## src/rtl/fetch_queue_pkg.sv

```systemverilog
// Shared fetch-path constants and the fetch-entry record carried through the queue.
package fetch_queue_pkg;

  localparam logic [31:0] NOP_INST = 32'h0000_0013;
  localparam logic [31:0] RESET_PC = 32'h0100_0000;

  typedef struct packed {
    logic [31:0] pc;
    logic [31:0] inst;
  } fetch_entry_t;

endpackage

```

## src/rtl/fetch_queue_if.sv

```systemverilog
// Fetch-queue signal bundle: PC-stage redirect, instruction-memory port and decode handshake.
interface fetch_queue_if;

  logic        flush;
  logic [31:0] pc_F;
  logic        stall_F;
  logic        imem_rd_en;
  logic [31:0] imem_addr;
  logic [31:0] imem_data;
  logic        dec_valid;
  logic        dec_ready;
  logic [31:0] dec_pc;
  logic [31:0] dec_inst;

  // master: the fetch queue itself; slave: PC stage, memory and decode around it
  modport master (
    input  flush, pc_F, imem_data, dec_ready,
    output stall_F, imem_rd_en, imem_addr, dec_valid, dec_pc, dec_inst
  );

  modport slave (
    output flush, pc_F, imem_data, dec_ready,
    input  stall_F, imem_rd_en, imem_addr, dec_valid, dec_pc, dec_inst
  );

endinterface

```

## src/rtl/fetch_fifo.sv

```systemverilog
// Circular store of fetched {pc, inst} entries with head/tail pointers and occupancy count.
module fetch_fifo
  import fetch_queue_pkg::fetch_entry_t;
#(
  parameter int DEPTH = 4,
  localparam int PW = $clog2(DEPTH),
  localparam int CW = PW + 1
) (
  input  logic         clock,
  input  logic         reset,
  input  logic         clear,
  input  logic         push,
  input  fetch_entry_t push_entry,
  input  logic         pop,
  output fetch_entry_t head_entry,
  output logic [CW-1:0] count
);

  fetch_entry_t  mem [DEPTH];
  logic [PW-1:0] head;
  logic [PW-1:0] tail;

  // DEPTH is a power of two, so pointer overflow is the modulo wrap
  always_ff @(posedge clock or posedge reset) begin
    if (reset) begin
      head  <= '0;
      tail  <= '0;
      count <= '0;
    end else if (clear) begin
      head  <= '0;
      tail  <= '0;
      count <= '0;
    end else begin
      if (push) tail <= tail + 1'b1;
      if (pop)  head <= head + 1'b1;
      case ({push, pop})
        2'b10:   count <= count + 1'b1;
        2'b01:   count <= count - 1'b1;
        default: count <= count;
      endcase
    end
  end

  always_ff @(posedge clock) begin
    if (push && !clear) mem[tail] <= push_entry;
  end

  assign head_entry = mem[head];

endmodule

```

## src/rtl/fetch_queue.sv

```systemverilog
// Decoupling queue between the PC stage and decode: issues imem reads, tracks the one in-flight read, buffers returns.
module fetch_queue
  import fetch_queue_pkg::fetch_entry_t, fetch_queue_pkg::RESET_PC;
#(
  parameter int          DEPTH    = 4,
  parameter logic [31:0] NOP_INST = fetch_queue_pkg::NOP_INST
) (
  input  logic          clock,
  input  logic          reset,
  fetch_queue_if.master fq
);

  localparam int CW = $clog2(DEPTH) + 1;

  logic          inflight_valid;
  logic [31:0]   inflight_pc;
  logic [CW-1:0] count;
  logic [CW-1:0] occupancy;
  logic          push;
  logic          pop;
  logic          dec_valid;
  fetch_entry_t  push_entry;
  fetch_entry_t  head_entry;

  // The in-flight read owns a slot, so stalling on count+inflight keeps pushes off a full queue
  assign occupancy     = count + CW'(inflight_valid);
  assign fq.stall_F    = !fq.flush && (occupancy >= CW'(DEPTH));
  assign fq.imem_rd_en = !reset && !fq.flush && !fq.stall_F;
  assign fq.imem_addr  = fq.pc_F;

  assign push       = inflight_valid && !fq.flush;
  assign pop        = dec_valid && fq.dec_ready && !fq.flush;
  assign push_entry = '{pc: inflight_pc, inst: fq.imem_data};

  always_ff @(posedge clock or posedge reset) begin
    if (reset) begin
      inflight_valid <= 1'b0;
      inflight_pc    <= RESET_PC;
    end else begin
      inflight_valid <= fq.imem_rd_en;
      if (fq.imem_rd_en) inflight_pc <= fq.pc_F;
    end
  end

  fetch_fifo #(.DEPTH(DEPTH)) u_fifo (
    .clock      (clock),
    .reset      (reset),
    .clear      (fq.flush),
    .push       (push),
    .push_entry (push_entry),
    .pop        (pop),
    .head_entry (head_entry),
    .count      (count)
  );

  assign dec_valid    = (count != '0);
  assign fq.dec_valid = dec_valid;
  assign fq.dec_pc    = dec_valid ? head_entry.pc   : 32'h0;
  assign fq.dec_inst  = dec_valid ? head_entry.inst : NOP_INST;

endmodule

```

## src/flat_wrapper.sv

```systemverilog
// flat-port wrapper written by rule: the top's interface ports become plain ports
module fetch_queue_flat import fetch_queue_pkg::fetch_entry_t, fetch_queue_pkg::RESET_PC;
#(
  parameter int          DEPTH    = 4,
  parameter logic [31:0] NOP_INST = fetch_queue_pkg::NOP_INST
)
  (clock, reset, fq_flush, fq_pc_F, fq_imem_data, fq_dec_ready, fq_stall_F, fq_imem_rd_en, fq_imem_addr, fq_dec_valid, fq_dec_pc, fq_dec_inst);
  fetch_queue_if fq_i ();
  input  logic clock;
  input  logic reset;
  input wire logic [$bits(fq_i.flush)-1:0] fq_flush;
  input wire logic [$bits(fq_i.pc_F)-1:0] fq_pc_F;
  input wire logic [$bits(fq_i.imem_data)-1:0] fq_imem_data;
  input wire logic [$bits(fq_i.dec_ready)-1:0] fq_dec_ready;
  output wire logic [$bits(fq_i.stall_F)-1:0] fq_stall_F;
  output wire logic [$bits(fq_i.imem_rd_en)-1:0] fq_imem_rd_en;
  output wire logic [$bits(fq_i.imem_addr)-1:0] fq_imem_addr;
  output wire logic [$bits(fq_i.dec_valid)-1:0] fq_dec_valid;
  output wire logic [$bits(fq_i.dec_pc)-1:0] fq_dec_pc;
  output wire logic [$bits(fq_i.dec_inst)-1:0] fq_dec_inst;
  assign fq_i.flush = fq_flush;
  assign fq_i.pc_F = fq_pc_F;
  assign fq_i.imem_data = fq_imem_data;
  assign fq_i.dec_ready = fq_dec_ready;
  assign fq_stall_F = fq_i.stall_F;
  assign fq_imem_rd_en = fq_i.imem_rd_en;
  assign fq_imem_addr = fq_i.imem_addr;
  assign fq_dec_valid = fq_i.dec_valid;
  assign fq_dec_pc = fq_i.dec_pc;
  assign fq_dec_inst = fq_i.dec_inst;
  fetch_queue #(.DEPTH(DEPTH), .NOP_INST(NOP_INST)) u_core (.clock(clock), .reset(reset), .fq(fq_i));
endmodule
```

## config.mk

```make
export PLATFORM = ihp-sg13g2
export DESIGN_NAME = fetch_queue_flat
export DESIGN_NICKNAME = d
export VERILOG_FILES = /design/src/rtl/fetch_queue_pkg.sv /design/src/rtl/fetch_queue_if.sv /design/src/rtl/fetch_fifo.sv /design/src/rtl/fetch_queue.sv /design/src/flat_wrapper.sv
export SDC_FILE = /design/constraint.sdc
export NUM_CORES = 1
export LEC_CHECK = 0
export BUFFER_PORTS_ARGS = -buffer_cell sg13g2_buf_2
export CAP_MARGIN = 10
export CORE_AREA = 18 18 309 312
export DETAILED_ROUTE_END_ITERATION = 8
export DIE_AREA = 0 0 327 330
export GPL_ROUTABILITY_DRIVEN = 0
export HOLD_SLACK_MARGIN = 0.02
export PLACE_DENSITY = 0.46
export SYNTH_ARGS = -nofsm -noshare
export SYNTH_HDL_FRONTEND = slang
export SYNTH_HIERARCHICAL = 1
export SYNTH_SLANG_ARGS = --single-unit
```

## constraint.sdc

```tcl
create_clock -name clock -period 1.9 [get_ports clock]
set_input_delay 0.19 -clock clock [delete_from_list [all_inputs] [get_ports clock]]
set_output_delay 0.19 -clock clock [all_outputs]
set_load 0.05 [all_outputs]
```

## ihp-sg13g2_excerpts/config.mk

```make
# Some lines of ihp-sg13g2/config.mk
# A value set with ?= is a default, which the design's own settings replace.
export DONT_USE_CELLS += \
sg13g2_lgcp_1 \
sg13g2_sighold \
sg13g2_slgcp_1 \
sg13g2_dfrbp_2
export CORE_MARGIN ?= 17.5
export PLACE_DENSITY ?= 0.65
export MIN_ROUTING_LAYER    ?= Metal2
export MAX_ROUTING_LAYER    ?= Metal5
```

## ihp-sg13g2_excerpts/tech.lef

```lef
# Some lines of ihp-sg13g2/lef/sg13g2_tech.lef
LAYER Metal1
  TYPE ROUTING ;
  DIRECTION HORIZONTAL ;
  PITCH 0.42 ;
  WIDTH 0.16 ;
END Metal1
LAYER Metal2
  TYPE ROUTING ;
  DIRECTION VERTICAL ;
  PITCH 0.48 ;
  WIDTH 0.20 ;
END Metal2
LAYER Metal3
  TYPE ROUTING ;
  DIRECTION HORIZONTAL ;
  PITCH 0.42 ;
  WIDTH 0.20 ;
END Metal3
LAYER Metal4
  TYPE ROUTING ;
  DIRECTION VERTICAL ;
  PITCH 0.48 ;
  WIDTH 0.20 ;
END Metal4
LAYER Metal5
  TYPE ROUTING ;
  DIRECTION HORIZONTAL ;
  PITCH 0.42 ;
  WIDTH 0.20 ;
END Metal5
# Some lines of ihp-sg13g2/lef/sg13g2_stdcell.lef
SITE CoreSite
  CLASS CORE ;
  SIZE 0.48 BY 3.78 ;
END CoreSite
```

## ihp-sg13g2_excerpts/setRC.tcl

```tcl
# Some lines of ihp-sg13g2/setRC.tcl
# Resistance in kohm and capacitance in pF, per um of wire. Final timing uses extracted values instead.
set_layer_rc -layer Metal2 -resistance 2.53519E-03 -capacitance 1.69121E-04
set_layer_rc -layer Metal3 -resistance 1.54329E-03 -capacitance 1.82832E-04
set_layer_rc -layer Metal4 -resistance 6.31424E-04 -capacitance 1.66454E-04
set_layer_rc -layer Metal5 -resistance 6.84051E-04 -capacitance 8.57431E-05
set_wire_rc -signal -resistance 2.07259E-03 -capacitance 1.73072E-04
set_wire_rc -clock -resistance 2.48603E-03 -capacitance 1.44812E-04
```

## ihp-sg13g2_excerpts/cells.lib

```liberty
/* An excerpt, not the whole library; the values are those that the flow read. It holds, for a
   selection of cell families, the type with the most instances after synthesis of the first run. It
   also covers part of the worst setup path after synthesis of the first run. Some of that path's
   arcs have their delay table, with only the index points near the path's slews and loads.
   Everything else is left out. */
/* ihp-sg13g2/lib/sg13g2_stdcell_typ_1p20V_25C.lib */
library (sg13g2_stdcell_typ_1p20V_25C) {
  delay_model : table_lookup;
  capacitive_load_unit (1,pf);
  leakage_power_unit : "1pW";
  time_unit : "1ns";
  voltage_unit : "1V";
  input_threshold_pct_fall : 50;
  input_threshold_pct_rise : 50;
  nom_temperature : 25;
  nom_voltage : 1.2;
  output_threshold_pct_fall : 50;
  output_threshold_pct_rise : 50;
  slew_lower_threshold_pct_fall : 20;
  slew_lower_threshold_pct_rise : 20;
  slew_upper_threshold_pct_fall : 80;
  slew_upper_threshold_pct_rise : 80;
  operating_conditions (sg13g2_stdcell_typ_1p20V_25C) {
    process : 1;
    temperature : 25;
    voltage : 1.2;
  }
  lu_table_template (TIMING_DELAY_7x7ds1) {
    variable_1 : input_net_transition;
    variable_2 : total_output_net_capacitance;
  }
  cell (sg13g2_buf_16) {
    area : 45.36;
    pin (X) {
      direction : "output";
      function : "A";
      timing () {
        related_pin : "A";
        timing_sense : positive_unate;
        timing_type : combinational;
        cell_fall (TIMING_DELAY_7x7ds1) {
          index_1 ("0.0186, 0.0966");
          index_2 ("0.001, 0.3744");
          values ( \
            "0.0631229, 0.12956", \
            "0.100157, 0.167888" \
          );
        }
      }
    }
    pin (A) {
      direction : "input";
      capacitance : 0.0170499;
      rise_capacitance : 0.0173358;
      fall_capacitance : 0.016764;
    }
  }
  cell (sg13g2_buf_8) {
    area : 23.5872;
    pin (X) {
      direction : "output";
      function : "A";
      timing () {
        related_pin : "A";
        timing_sense : positive_unate;
        timing_type : combinational;
        cell_fall (TIMING_DELAY_7x7ds1) {
          index_1 ("0.0966, 0.174, 0.3294");
          index_2 ("0.001, 0.1872");
          values ( \
            "0.100198, 0.166951", \
            "0.124937, 0.193854", \
            "0.160674, 0.234479" \
          );
        }
      }
    }
    pin (A) {
      direction : "input";
      capacitance : 0.00856578;
      rise_capacitance : 0.00870885;
      fall_capacitance : 0.00842272;
    }
  }
  cell (sg13g2_dfrbpq_1) {
    area : 48.9888;
    cell_leakage_power : 510.516;
    pin (Q) {
      direction : "output";
      function : "IQ";
    }
    pin (CLK) {
      direction : "input";
      capacitance : 0.00276968;
      rise_capacitance : 0.00296935;
      fall_capacitance : 0.00253673;
    }
    pin (D) {
      direction : "input";
      capacitance : 0.00141962;
      rise_capacitance : 0.00140953;
      fall_capacitance : 0.00142972;
    }
    pin (RESET_B) {
      direction : "input";
      capacitance : 0.00508666;
      rise_capacitance : 0.00509659;
      fall_capacitance : 0.00507838;
    }
    ff (IQ,IQN) {
      clear : "RESET_B'";
      clocked_on : "CLK";
      next_state : "D";
    }
  }
  cell (sg13g2_inv_1) {
    area : 5.4432;
    pin (Y) {
      direction : "output";
      function : "!(A)";
      timing () {
        related_pin : "A";
        timing_sense : negative_unate;
        timing_type : combinational;
        cell_rise (TIMING_DELAY_7x7ds1) {
          index_1 ("0.0186, 0.0966");
          index_2 ("0.039, 0.0648, 0.108, 0.18");
          values ( \
            "0.128137, 0.199515, 0.318905, 0.518173", \
            "0.172342, 0.243951, 0.363448, 0.563548" \
          );
        }
      }
    }
    pin (A) {
      direction : "input";
      capacitance : 0.00286745;
      rise_capacitance : 0.0029192;
      fall_capacitance : 0.00281571;
    }
  }
  cell (sg13g2_mux2_1) {
    area : 18.144;
    cell_leakage_power : 246.339;
    pin (X) {
      direction : "output";
      function : "(!S*A0)+(S*A1)";
    }
    pin (A0) {
      direction : "input";
      capacitance : 0.00278055;
      rise_capacitance : 0.00282301;
      fall_capacitance : 0.00273808;
    }
    pin (A1) {
      direction : "input";
      capacitance : 0.00288461;
      rise_capacitance : 0.0029269;
      fall_capacitance : 0.00284232;
    }
    pin (S) {
      direction : "input";
      capacitance : 0.00505031;
      rise_capacitance : 0.00509659;
      fall_capacitance : 0.00500403;
    }
  }
  cell (sg13g2_nand3b_1) {
    area : 12.7008;
    pin (Y) {
      direction : "output";
      function : "!(!A_N*B*C)";
      timing () {
        related_pin : "B";
        timing_sense : negative_unate;
        timing_type : combinational;
        cell_fall (TIMING_DELAY_7x7ds1) {
          index_1 ("0.6408, 1.263");
          index_2 ("0.001, 0.0234");
          values ( \
            "0.153734, 0.397579", \
            "0.200712, 0.527741" \
          );
        }
      }
    }
    pin (A_N) {
      direction : "input";
      capacitance : 0.00222256;
      rise_capacitance : 0.00225252;
      fall_capacitance : 0.00219259;
    }
    pin (B) {
      direction : "input";
      capacitance : 0.00297309;
      rise_capacitance : 0.00307879;
      fall_capacitance : 0.00286738;
    }
    pin (C) {
      direction : "input";
      capacitance : 0.00298984;
      rise_capacitance : 0.00311115;
      fall_capacitance : 0.00286853;
    }
  }
  cell (sg13g2_nor2b_1) {
    area : 9.072;
    cell_leakage_power : 130.258;
    pin (Y) {
      direction : "output";
      function : "!(A+!B_N)";
    }
    pin (A) {
      direction : "input";
      capacitance : 0.00292348;
      rise_capacitance : 0.00299738;
      fall_capacitance : 0.00284958;
    }
    pin (B_N) {
      direction : "input";
      capacitance : 0.00226593;
      rise_capacitance : 0.00229613;
      fall_capacitance : 0.00223574;
    }
  }
}
```

# Cells and area after synthesis of the first run, for the excerpt's cell types
# lib_cell count area_um2
set synth_cells_by_type {}
lappend synth_cells_by_type {dfrbpq_1 296 14500.7}
lappend synth_cells_by_type {mux2_1 291 5279.9}
lappend synth_cells_by_type {nor2b_1 66 598.8}
lappend synth_cells_by_type {buf_16 27 1224.7}
lappend synth_cells_by_type {buf_8 10 235.9}
lappend synth_cells_by_type {inv_1 9 49.0}
lappend synth_cells_by_type {nand3b_1 1 12.7}
lappend synth_cells_by_type {{other types (16)} 147 3171.5}
lappend synth_cells_by_type {{all cells} 847 25073.2}

# Worst setup path after synthesis of the first run, arc by arc
# No wires, ideal clock.
dict set report synth_launch {
  path_kind {input port to output port}
  port_arrival_ns 0.1900
}
# lib_cell pins edge_in_out input_slew_ns load_cap_pF arc_delay_ns
set synth_path_arcs {}
lappend synth_path_arcs {inv_1 {A to Y} {fall to rise} 0.0000 0.1713 0.4832}
lappend synth_path_arcs {nand3b_1 {B to Y} {rise to fall} 0.6944 0.0084 0.2410}
lappend synth_path_arcs {buf_8 {A to X} {fall to fall} 0.1796 0.0653 0.1501}
lappend synth_path_arcs {buf_16 {A to X} {fall to fall} 0.0452 0.0478 0.0841}
lappend synth_path_arcs {inv_1 {A to Y} {fall to rise} 0.0257 0.0514 0.1665}
dict set report synth_capture {
  arrival_time_ns 1.3149
  required_time_ns 1.7100
  path_slack_ns 0.3951
}

==> metrics.md, run 1 <==
| Metric | Value |
|---|---|
| Status | `completed` |
| Slowest cell delay on critical path | `around 320 ps` |
| DRC viols | `0` |
| Class of the worst hold path | `input port to flip-flop` |
| CTS tree | `built` |
| Ys flop type | `dfrbpq_1` |
| Max-fanout violation count | `0` |
| CP Class | `flip-flop to output pin` |
| Cell breakdown of the critical path | `buf_2, buf_2, mux4_1, nor2b_1, buf_2` |
| Final std cells w/o fill | `1,321` |
| DP Area | `27,400 µm²` |
| CTS H-tree lvls | `3` |
| Fraction of layout cells with a size suffix above 1 | `between 10% and 20%` |
| Clock Latency Late Sink | `270 ps` |
| Setup ws final | `232 ps` |
| Ys Warns | `5` |
| Synth Instances | `847` |
| Antenna viol nets, final | `0` |
| TritonCTS sink count | `296` |
| Maxcap violations | `0` |
| Unrepaired setup endpoints after global routing | `no` |
| Crit path required time | `1710 ps` |
| Final period util | `87.8%` |
| DR vias | `between 7,000 and 8,000` |
| Fmax | `0.600 GHz` |
| Post-detailed-routing wire length | `around 45 mm` |
| HPWL Detailed | `33.1 mm` |
| Worst EP arrival | `around 1500 ps` |
| Die width | `327 µm` |
| Critical path startpoint category | `flip-flop` |
| Syn avg cell area | `29.6 µm²` |
| Row cnt | `77` |
| Distinct cells, synth | `23` |
| Largest net degree at the start of global routing | `9` |
| Hold_buf cts | `0` |
| Slew at the pin closest to its max-slew limit | `370 ps` |
| Power Total | `17.9 mW` |
| Root buf cell | `buf_16` |
| Util after Layout | `35.0%` |
| Final min period | `1670 ps` |
| Number of I/O pins | `about 170` |
| Slew HR | `approximately 85%` |
| Total track usage | `5.44%` |
| Crit-path slowest cell | `mux4_1` |
| Critical Path End Type | `output pin` |
| First-pass GRT wire length | `66.2 mm` |
| Antenna Cells | `0` |
| Worst Skew | `6.59 ps` |
| Die area | `108,000 µm²` |
| Placed cell count | `1,272` |
| Tapcells | `0` |
| Max clock buf depth | `3` |
| Vias in the first global route | `8,551` |
| Port bufs | `166` |
| Final setup fails | `0` |
| Cell mode on critical path | `buf_2` |
| First drt pass iteration count | `4` |
| Finished Cell Area | `29,600 µm²` |
| CTS Buf Count | `46` |
| Reg clk slew, reported paths | `approximately 20 ps` |
| Hold Fails Final Rpt | `0` |
| Pwr dens | `around 610 nW/µm²` |
| Sequential-to-total area share from yosys stat | `57.8%` |
| Max Slew Vio Count | `0` |
| Setup TNS | `0 ps` |
| Worst Path Max Fanout | `8` |
| Initial antenna violation count | `0` |
| Initial DRC Count | `256` |
| Die H | `330 µm` |
| Fin nets | `1,388` |
| Initial Util | `29.7%` |
| DR WL/cell | `33.7 µm` |
| Mapped Area | `25,100 µm²` |
| Remaining Overflow, GRT | `0` |
| Worst hold margin | `105 ps` |
| Peak supply drop | `8.60 mV` |
| P_leak | `3630 nW` |
| CORE AREA | `84,500 µm²` |
| #FFs+latches synth | `296` |
| Layout area overhead | `18.1%` |
| Worst slack, placed | `354 ps` |
| Vias per inst | `5.47` |
[layer usage]
| layer | vias up | wire, µm | global-route usage, % | part of all wire [%] |
|---|---|---|---|---|
| Metal4 | 0 | 24 | 0 | 0.054 |
| Metal2 | 3191 | 23400 | 12.4 | 53 |
| Metal5 | - | 0 | 0 | 0 |
| Metal3 | 2 | 21100 | 9.59 | 47 |
| Metal1 | 4032 | - | - | - |
[report_power, final]
group | total, mW | internal (mW) | switching, mW
Combinational | 2.37 | 1.28 | 1.10
Sequential | 9.88 | 9.55 | 0.335
Clock | 5.69 | 3.75 | 1.93
[critical path, delay by kind of cell (launching register included)]
kind	cells	cell delay, ps
flops	1	190
buf+inv	3	610
simple gates	1	90
mux	1	320
[kinds of logic after synthesis]
kind of cell / share of synthesized area, %
AO/OA/AOI/OAI: 0.0433
multiplexers: 30.8
other: 0.0289
buffers and inverters: 7.58
flip-flops: 57.8
XOR/XNOR: 0.405
AND/OR/NAND/NOR: 3.33
[synth_stat cells, drive strengths merged, types with 2 or more instances]
| library cell | instances | area [µm²] |
|---|---|---|
| or2 | 3 | 27.2 |
| nor3 | 6 | 83.5 |
| nor2b | 66 | 599 |
| xnor2 | 4 | 58.1 |
| buf | 88 | 1850 |
| inv | 9 | 49.0 |
| mux4 | 64 | 2440 |
| dfrbpq | 296 | 14500 |
| nor2 | 9 | 65.3 |
| mux2 | 291 | 5280 |
| nand2 | 2 | 14.5 |
| xor2 | 3 | 43.5 |
[area by class of cell]
| type | count | area, µm² |
|---|---|---|
| Sequential cell | 296 | 14500 |
| Clock buffer | 49 | 2220 |
| Fill cell | 5190 | 54900 |
| Timing Repair Buffer | 258 | 2320 |
| Tie cell | 256 | 1860 |
| Inverter | 9 | 49.0 |
| Multi-Input combinational cell | 453 | 8670 |
[path summary, 6_finish.rpt]
| check | start | to | slack (ps) | depth (start not counted) |
|---|---|---|---|---|
| min in group asynchronous | reset | u_core/inflight_pc[14] | 270 | 2 |
| setup reg to reg | u_core/u_fifo/count[1] | u_core/inflight_pc[7] | 500 | 6 |
| max in group asynchronous | reset | u_core/inflight_pc[21] | 1050 | 4 |
| hold reg to reg | u_core/u_fifo/mem[0][44] | u_core/u_fifo/mem[0][44] | 310 | 1 |
| setup / recovery | u_core/u_fifo/head[0] | fq_dec_pc[18] | 230 | 5 |
| hold / removal | fq_flush | u_core/u_fifo/tail[0] | 110 | 2 |
[what timing repair did]
item,4_1_cts,5_1_grt
gates resized for setup,1,1
pin swaps,0,0
setup buffers,0,0
setup endpoints to repair,1,4
gates cloned,0,0
[sequential cells by signal, summed over array words and instances, names as in the netlist]
name,cells
u_core/u_fifo/count,3
u_core/inflight_pc,32
u_core/inflight_valid,1
u_core/u_fifo/mem,256
u_core/u_fifo/tail,2
u_core/u_fifo/head,2
[placed cells by master, fill, tap and decap left out]
cell type	count
nor2b_1	66
nor3_1	1
mux2_1	291
nor2_1	9
nor3_2	5
mux4_1	64
buf_8	4
a22oi_1	1
buf_2	194
nand2b_2	1
xnor2_1	4
nand3b_1	1
or2_1	3
and2_1	1
inv_1	9
nand3_1	1
buf_1	56
nand2_1	2
buf_16	49
tiehi	256
dfrbpq_1	296
buf_4	4
xor2_1	3
Note: power is estimated with default switching activity, not from simulation.
==> inputs of run 2 (changes only) <==
==> constraint.sdc (replaced) <==
create_clock -name clock -period 1.59 [get_ports clock]
set_input_delay 0.159 -clock clock [delete_from_list [all_inputs] [get_ports clock]]
set_output_delay 0.159 -clock clock [all_outputs]
set_load 0.05 [all_outputs]
==> metrics.md, run 2 (same netlist as run 1, synthesis figures left out) <==
| Metric | Value |
|---|---|
| Status | `completed` |
| Remaining Overflow, GRT | `0` |
| Number of I/O pins | `around 170` |
| Slew HR | `88.5%` |
| Hold endpoint | `u_core/u_fifo/tail[1]` |
| Worst hold path startpoint | `fq_flush` |
| Layout area overhead | `19.6%` |
| Crit path required time | `around 1400 ps` |
| Maxcap violations | `0` |
| DR WL Metal3 | `21.6 mm` |
| HPWL Detailed | `around 33 mm` |
| Critical Path End Type | `output pin` |
| Register Area | `14,500 µm²` |
| CTS H-tree lvls | `3` |
| Post-detailed-routing wire length | `44.8 mm` |
| Total track usage | `5.51%` |
| Initial Util | `between 20 and 30%` |
| Top delay family on crit path | `buffers and inverters` |
| Hold Fails Final Rpt | `0` |
| Fin nets | `between 1,000 and 1,500` |
| FF-to-FF Start | `u_core/u_fifo/count[1]` |
| Initial DRC Count | `174` |
| Fill count | `5,159` |
| Worst Path Buf+Inv | `3` |
| P_leak | `3610 nW` |
| Vias per inst | `5.49` |
| Worst Skew | `~5.8 ps` |
| TritonCTS sink count | `296` |
| Worst reg2reg setup slack | `about 330 ps` |
| R2R depth | `6` |
| Final period util | `91.7%` |
| Tapcells | `0` |
| FF-to-FF End | `u_core/inflight_pc[26]` |
| Die width | `between 300 and 400 µm` |
| CP Class | `flip-flop to output pin` |
| Metal2 Wirelength | `23.2 mm` |
| Root buf cell | `buf_16` |
| Leading cell type in the layout, fill and taps excluded | `dfrbpq_1` |
| Die H | `between 300 and 400 µm` |
| Row cnt | `77` |
| Critical path startpoint category | `flip-flop` |
| Largest registers | `u_core/u_fifo/mem x256, u_core/inflight_pc x32, u_core/u_fifo/count x3` |
| Max clock buf depth | `3` |
| Setup TNS | `0 ps` |
| DR WL Metal4 | `27 µm` |
| Crit-path slowest cell | `mux4_1` |
| Unrepaired setup endpoints after global routing | `no` |
| First drt pass iteration count | `4` |
| Fmax | `just under 0.7 GHz` |
| Hold Path Depth | `2` |
| Clock Latency Late Sink | `270 ps` |
| Max Used Layer | `Metal4` |
| Vias in the first global route | `8,624` |
| Antenna Cells | `0` |
| Slew at the pin closest to its max-slew limit | `289 ps` |
| Max reg flops | `256` |
| Reg clk slew, reported paths | `approximately 20 ps` |
| DR vias | `7,280` |
| Slowest cell delay on critical path | `approximately 290 ps` |
| CTS tree | `built` |
| Pwr dens | `716 nW/µm²` |
| Initial antenna violation count | `0` |
| Most frequent cells in the layout | `dfrbpq_1, mux2_1, tiehi` |
| First-pass GRT wire length | `66.8 mm` |
| Worst hold margin | `79.0 ps` |
| CORE AREA | `84,500 µm²` |
| Footprint of the multi-input gates | `just under 9000 µm²` |
| Cell breakdown of the critical path | `buf_8, buf_1, mux4_1, nor2b_1, buf_2` |
| Max-fanout violation count | `0` |
| Fraction of layout cells with a size suffix above 1 | `21.4%` |
| Largest net degree at the start of global routing | `9` |
| Worst EP arrival | `roughly 1300 ps` |
| CTS Buf Count | `46` |
| Final min period | `1460 ps` |
| Final setup fails | `0` |
| DRC viols | `0` |
| Antenna viol nets, final | `0` |
| Max Slew Vio Count | `0` |
| Hold_buf cts | `0` |
| DR WL/cell | `33.8 µm` |
| Worst Path Max Fanout | `7` |
| Die area | `108,000 µm²` |
| Class of the worst hold path | `input port to flip-flop` |
| Port bufs | `166` |
| Peak supply drop | `roughly 5.5 mV` |
| Biggest register | `u_core/u_fifo/mem` |
## run 2: cell types whose count changed in the layout (fill, tap and decap cells not counted), sizes merged
cell  change
buf       +6
## run 2: worst register-to-register path, stage delays in order (launching register included)
cell and delay, ps:
dfrbpq_1 230, nand3_1 120, xor2_1 140, nand3b_1 70, buf_4 120, buf_1 240, mux2_1 220
## run 2: per-stage QoR
step / worst slack (ps) / cell area (µm²) / total power, mW / util [%] / std cells
after CTS: 0.445 / 29900 / 21.7 / 35.4 / 1326
after floorplan: 127 / 26900 / 14.0 / - / 1102
after global placement: 183 / 27700 / 14.8 / 32.7 / 1277
after global routing: 2.67 / 30000 / 22.2 / 35.5 / 1327
final: 131 / 30000 / 21.5 / 35.5 / 1327
after detailed placement: 200 / 27700 / 14.8 / 32.7 / 1277
## run 2: per-layer routing
metal | global-route usage, % | up-vias
Metal5 | 0 | -
Metal4 | 0 | 0
Metal3 | 9.85 | 6
Metal2 | 12.4 | 3236
Metal1 | - | 4038
## run 2: worst max path at each step
stage                                       end  slack (ps)  depth (start not counted)                    from
after global placement           fq_dec_inst[9]         180                          5  u_core/u_fifo/count[0]
final                           fq_dec_inst[14]         130                          5   u_core/u_fifo/head[0]
after floorplan           u_core/inflight_valid         130                          5                   reset
after global routing            fq_dec_inst[23]           3                          5  u_core/u_fifo/count[1]
after detailed placement         fq_dec_inst[9]         200                          5  u_core/u_fifo/count[0]
after CTS                         fq_dec_pc[30]         0.4                          6  u_core/u_fifo/count[0]
## run 2: what timing repair did
item | in CTS | in global routing
gates resized for setup | 8 | 11
pin swaps | 0 | 1
endpoints found under the setup margin | 43 | 31
setup buffers | 0 | 1
## run 2: cell type report
type / count / share of cell area [%]
multi-input cells: 453 / 28.9
inverters: 9 / 0.163
repair buffers: 264 / 8.94
flip-flops and latches: 296 / 48.4
clock buffers: 49 / 7.41
tie cells: 256 / 6.20
## run 2: power by group
part	internal, mW	total, mW	switching, mW
Combinational	1.56	2.87	1.32
Clock	4.48	6.77	2.29
Sequential	11.4	11.8	0.406
==> inputs of run 3 (changes only) <==
--- a/config.mk
+++ b/config.mk
@@ -7,12 +7,15 @@
 export LEC_CHECK = 0
 export BUFFER_PORTS_ARGS = -buffer_cell sg13g2_buf_2
 export CAP_MARGIN = 10
+export CELL_PAD_IN_SITES_DETAIL_PLACEMENT = 1
+export CELL_PAD_IN_SITES_GLOBAL_PLACEMENT = 2
 export CORE_AREA = 18 18 309 312
 export DETAILED_ROUTE_END_ITERATION = 8
 export DIE_AREA = 0 0 327 330
 export GPL_ROUTABILITY_DRIVEN = 0
 export HOLD_SLACK_MARGIN = 0.02
-export PLACE_DENSITY = 0.46
+export PLACE_DENSITY = 0.57
+export SKIP_LAST_GASP = 1
 export SYNTH_ARGS = -nofsm -noshare
 export SYNTH_HDL_FRONTEND = slang
 export SYNTH_HIERARCHICAL = 1
==> metrics.md, run 3 (same netlist as run 1, synthesis figures left out) <==
| Metric | Value |
|---|---|
| Grt Metal2 use | `13.5%` |
| Final period util | `92.2%` |
| Busiest layer in global routing | `Metal2` |
| Worst setup path start | `u_core/u_fifo/head[0]` |
| Worst EP arrival | `1310 ps` |
| Sw Ratio | `between 10% and 20%` |
| P_leak | `3520 nW` |
| Max reg flops | `256` |
| Most frequent cells in the layout | `dfrbpq_1, mux2_1, tiehi` |
| Die area | `between 100,000 and 150,000 µm²` |
| Max-fanout violation count | `0` |
| Crit path required time | `1430 ps` |
| Biggest register | `u_core/u_fifo/mem` |
| Gate power share | `13.6%` |
| Fill count | `5,479` |
| Maxcap violations | `0` |
| Worst Path Max Fanout | `7` |
| Critical Path End Type | `output pin` |
| DR WL/cell | `34.9 µm` |
| TritonCTS sink count | `296` |
| Internal power | `17.5 mW` |
| CTS Buf Count | `46` |
| First-pass GRT wire length | `around 70 mm` |
| Worst Skew | `7.19 ps` |
| Largest net degree at the start of global routing | `9` |
| Power Total | `21.5 mW` |
| Initial antenna violation count | `0` |
| Initial DRC Count | `212` |
| Antenna Cells | `0` |
| Fin nets | `1,398` |
| Layout area overhead | `19.7%` |
| Cell breakdown of the critical path | `buf_2, buf_2, mux4_1, nor2b_1, buf_2` |
| Antenna viol nets, final | `0` |
| First drt pass iteration count | `4` |
| Fraction of layout cells with a size suffix above 1 | `21.0%` |
| CTS H-tree lvls | `3` |
| Slew at the pin closest to its max-slew limit | `310 ps` |
| Remaining Overflow, GRT | `0` |
| Final setup fails | `0` |
| Status | `completed` |
| DRC viols | `0` |
| DR vias | `7,397` |
| Clock Latency Late Sink | `270 ps` |
| Worst hold path startpoint | `fq_pc_F[30]` |
| Root buf cell | `buf_16` |
| Max clock buf depth | `3` |
| Class of the worst hold path | `input port to flip-flop` |
| HPWL Detailed | `~35 mm` |
| Initial Util | `29.7%` |
| Cell mode on critical path | `buf_2` |
| GR Util Metal4 | `0%` |
| Total track usage | `5.67%` |
| Post-detailed-routing wire length | `46.4 mm` |
| Row cnt | `77` |
| Tapcells | `0` |
| Slew HR | `87.6%` |
| Clock power frac | `31.5%` |
| CTS tree | `built` |
| Pwr dens | `717 nW/µm²` |
| Max Slew Vio Count | `0` |
| Top delay family on crit path | `buffers and inverters` |
| Vias in the first global route | `8,752` |
| Final std cells w/o fill | `approximately 1,300` |
| CP Class | `flip-flop to output pin` |
| Fmax | `0.682 GHz` |
| Largest registers | `u_core/u_fifo/mem x256, u_core/inflight_pc x32, u_core/u_fifo/count x3` |
| Sw power | `approximately 4 mW` |
| Reg clk slew, reported paths | `around 30 ps` |
| Leading cell type in the layout, fill and taps excluded | `dfrbpq_1` |
| Peak supply drop | `36.7 mV` |
| Sequential power share | `54.9%` |
| Worst Path Buf+Inv | `3` |
| Unrepaired setup endpoints after global routing | `yes` |
| Number of I/O pins | `167` |
| Vias per inst | `between 5 and 6` |
| Crit-path slowest cell | `mux4_1` |
| Critical path startpoint category | `flip-flop` |
| Die width | `327 µm` |
| Final min period | `1470 ps` |
| Port bufs | `166` |
| Die H | `330 µm` |
| Placed cell count | `1,280` |
| FF-to-FF Start | `u_core/u_fifo/count[0]` |
| Metal3 Resource Use GR | `9.62%` |
| Slowest cell delay on critical path | `280 ps` |
| CORE AREA | `about 85,000 µm²` |
| Hold Fails Final Rpt | `0` |
==> run 3: area by class of cell <==
type                            instances  area (µm²)  share of cell area, %
Tie cell                              256        1860                   6.19
Timing Repair Buffer                  268        2700                   8.99
Inverter                                9        49.0                  0.163
Sequential cell                       296       14500                   48.3
Multi-Input combinational cell        453        8670                   28.9
Clock buffer                           49        2220                   7.41
==> run 3: power by group through the flow <==
stage | sequential, mW | clock [mW] | combinational, mW
2_1_floorplan | 11.7 | 0 | 2.26
3_3_place_gp | 11.9 | 0 | 2.96
3_5_place_dp | 11.9 | 0 | 2.97
4_1_cts | 11.8 | 6.91 | 3.00
5_1_grt | 11.9 | 7.17 | 3.18
6_report | 11.8 | 6.77 | 2.93
==> run 3: per-layer routing <==
metal   wire, µm  vias to the layer above
Metal1         -                     4065
Metal2     24600                     3316
Metal3     21800                       16
Metal4        84                        0
Metal5         0                        -
==> run 3: worst paths after layout <==
| path | endpoint | slack (ps) | depth (start not counted) |
|---|---|---|---|
| setup / recovery | fq_dec_inst[18] | 120 | 5 |
| max in group asynchronous | u_core/inflight_pc[6] | 680 | 4 |
| setup reg to reg | u_core/inflight_pc[0] | 180 | 7 |
| hold / removal | u_core/inflight_pc[30] | 90 | 2 |
| hold reg to reg | u_core/u_fifo/mem[2][21] | 310 | 1 |
| min in group asynchronous | u_core/inflight_valid | 260 | 2 |
==> run 3: per-stage QoR <==
stage	TNS (ps)	utilization [%]	hold WS, ps	area, µm²	setup slack, ps
after floorplan	0	-	283	26900	127
after global placement	0	32.8	308	27700	194
after detailed placement	0	32.8	309	27700	201
after CTS	0	35.5	34.7	30000	14.3
after global routing	-5.98	35.5	39.3	30000	-5.22
final	0	35.5	88.0	30000	125
==> run 3: what timing repair did <==
| action | 4_1_cts | 5_1_grt |
|---|---|---|
| resized for setup | 8 | 7 |
| pin swaps | 0 | 1 |
| hold endpoints to repair | 2 | 0 |
| hold buffers | 1 | 0 |
| setup buffers | 0 | 1 |
| endpoints found under the setup margin | 55 | 18 |
==> run 3: worst register-to-register path: cells and delay by family (launching register included) <==
kind                      cells  stage delay [ps]
DFF                           1              230
xor gates and xnor gates      1              120
muxes                         1              170
buffers and inverters         3              440
and+or+nand+nor               2              330
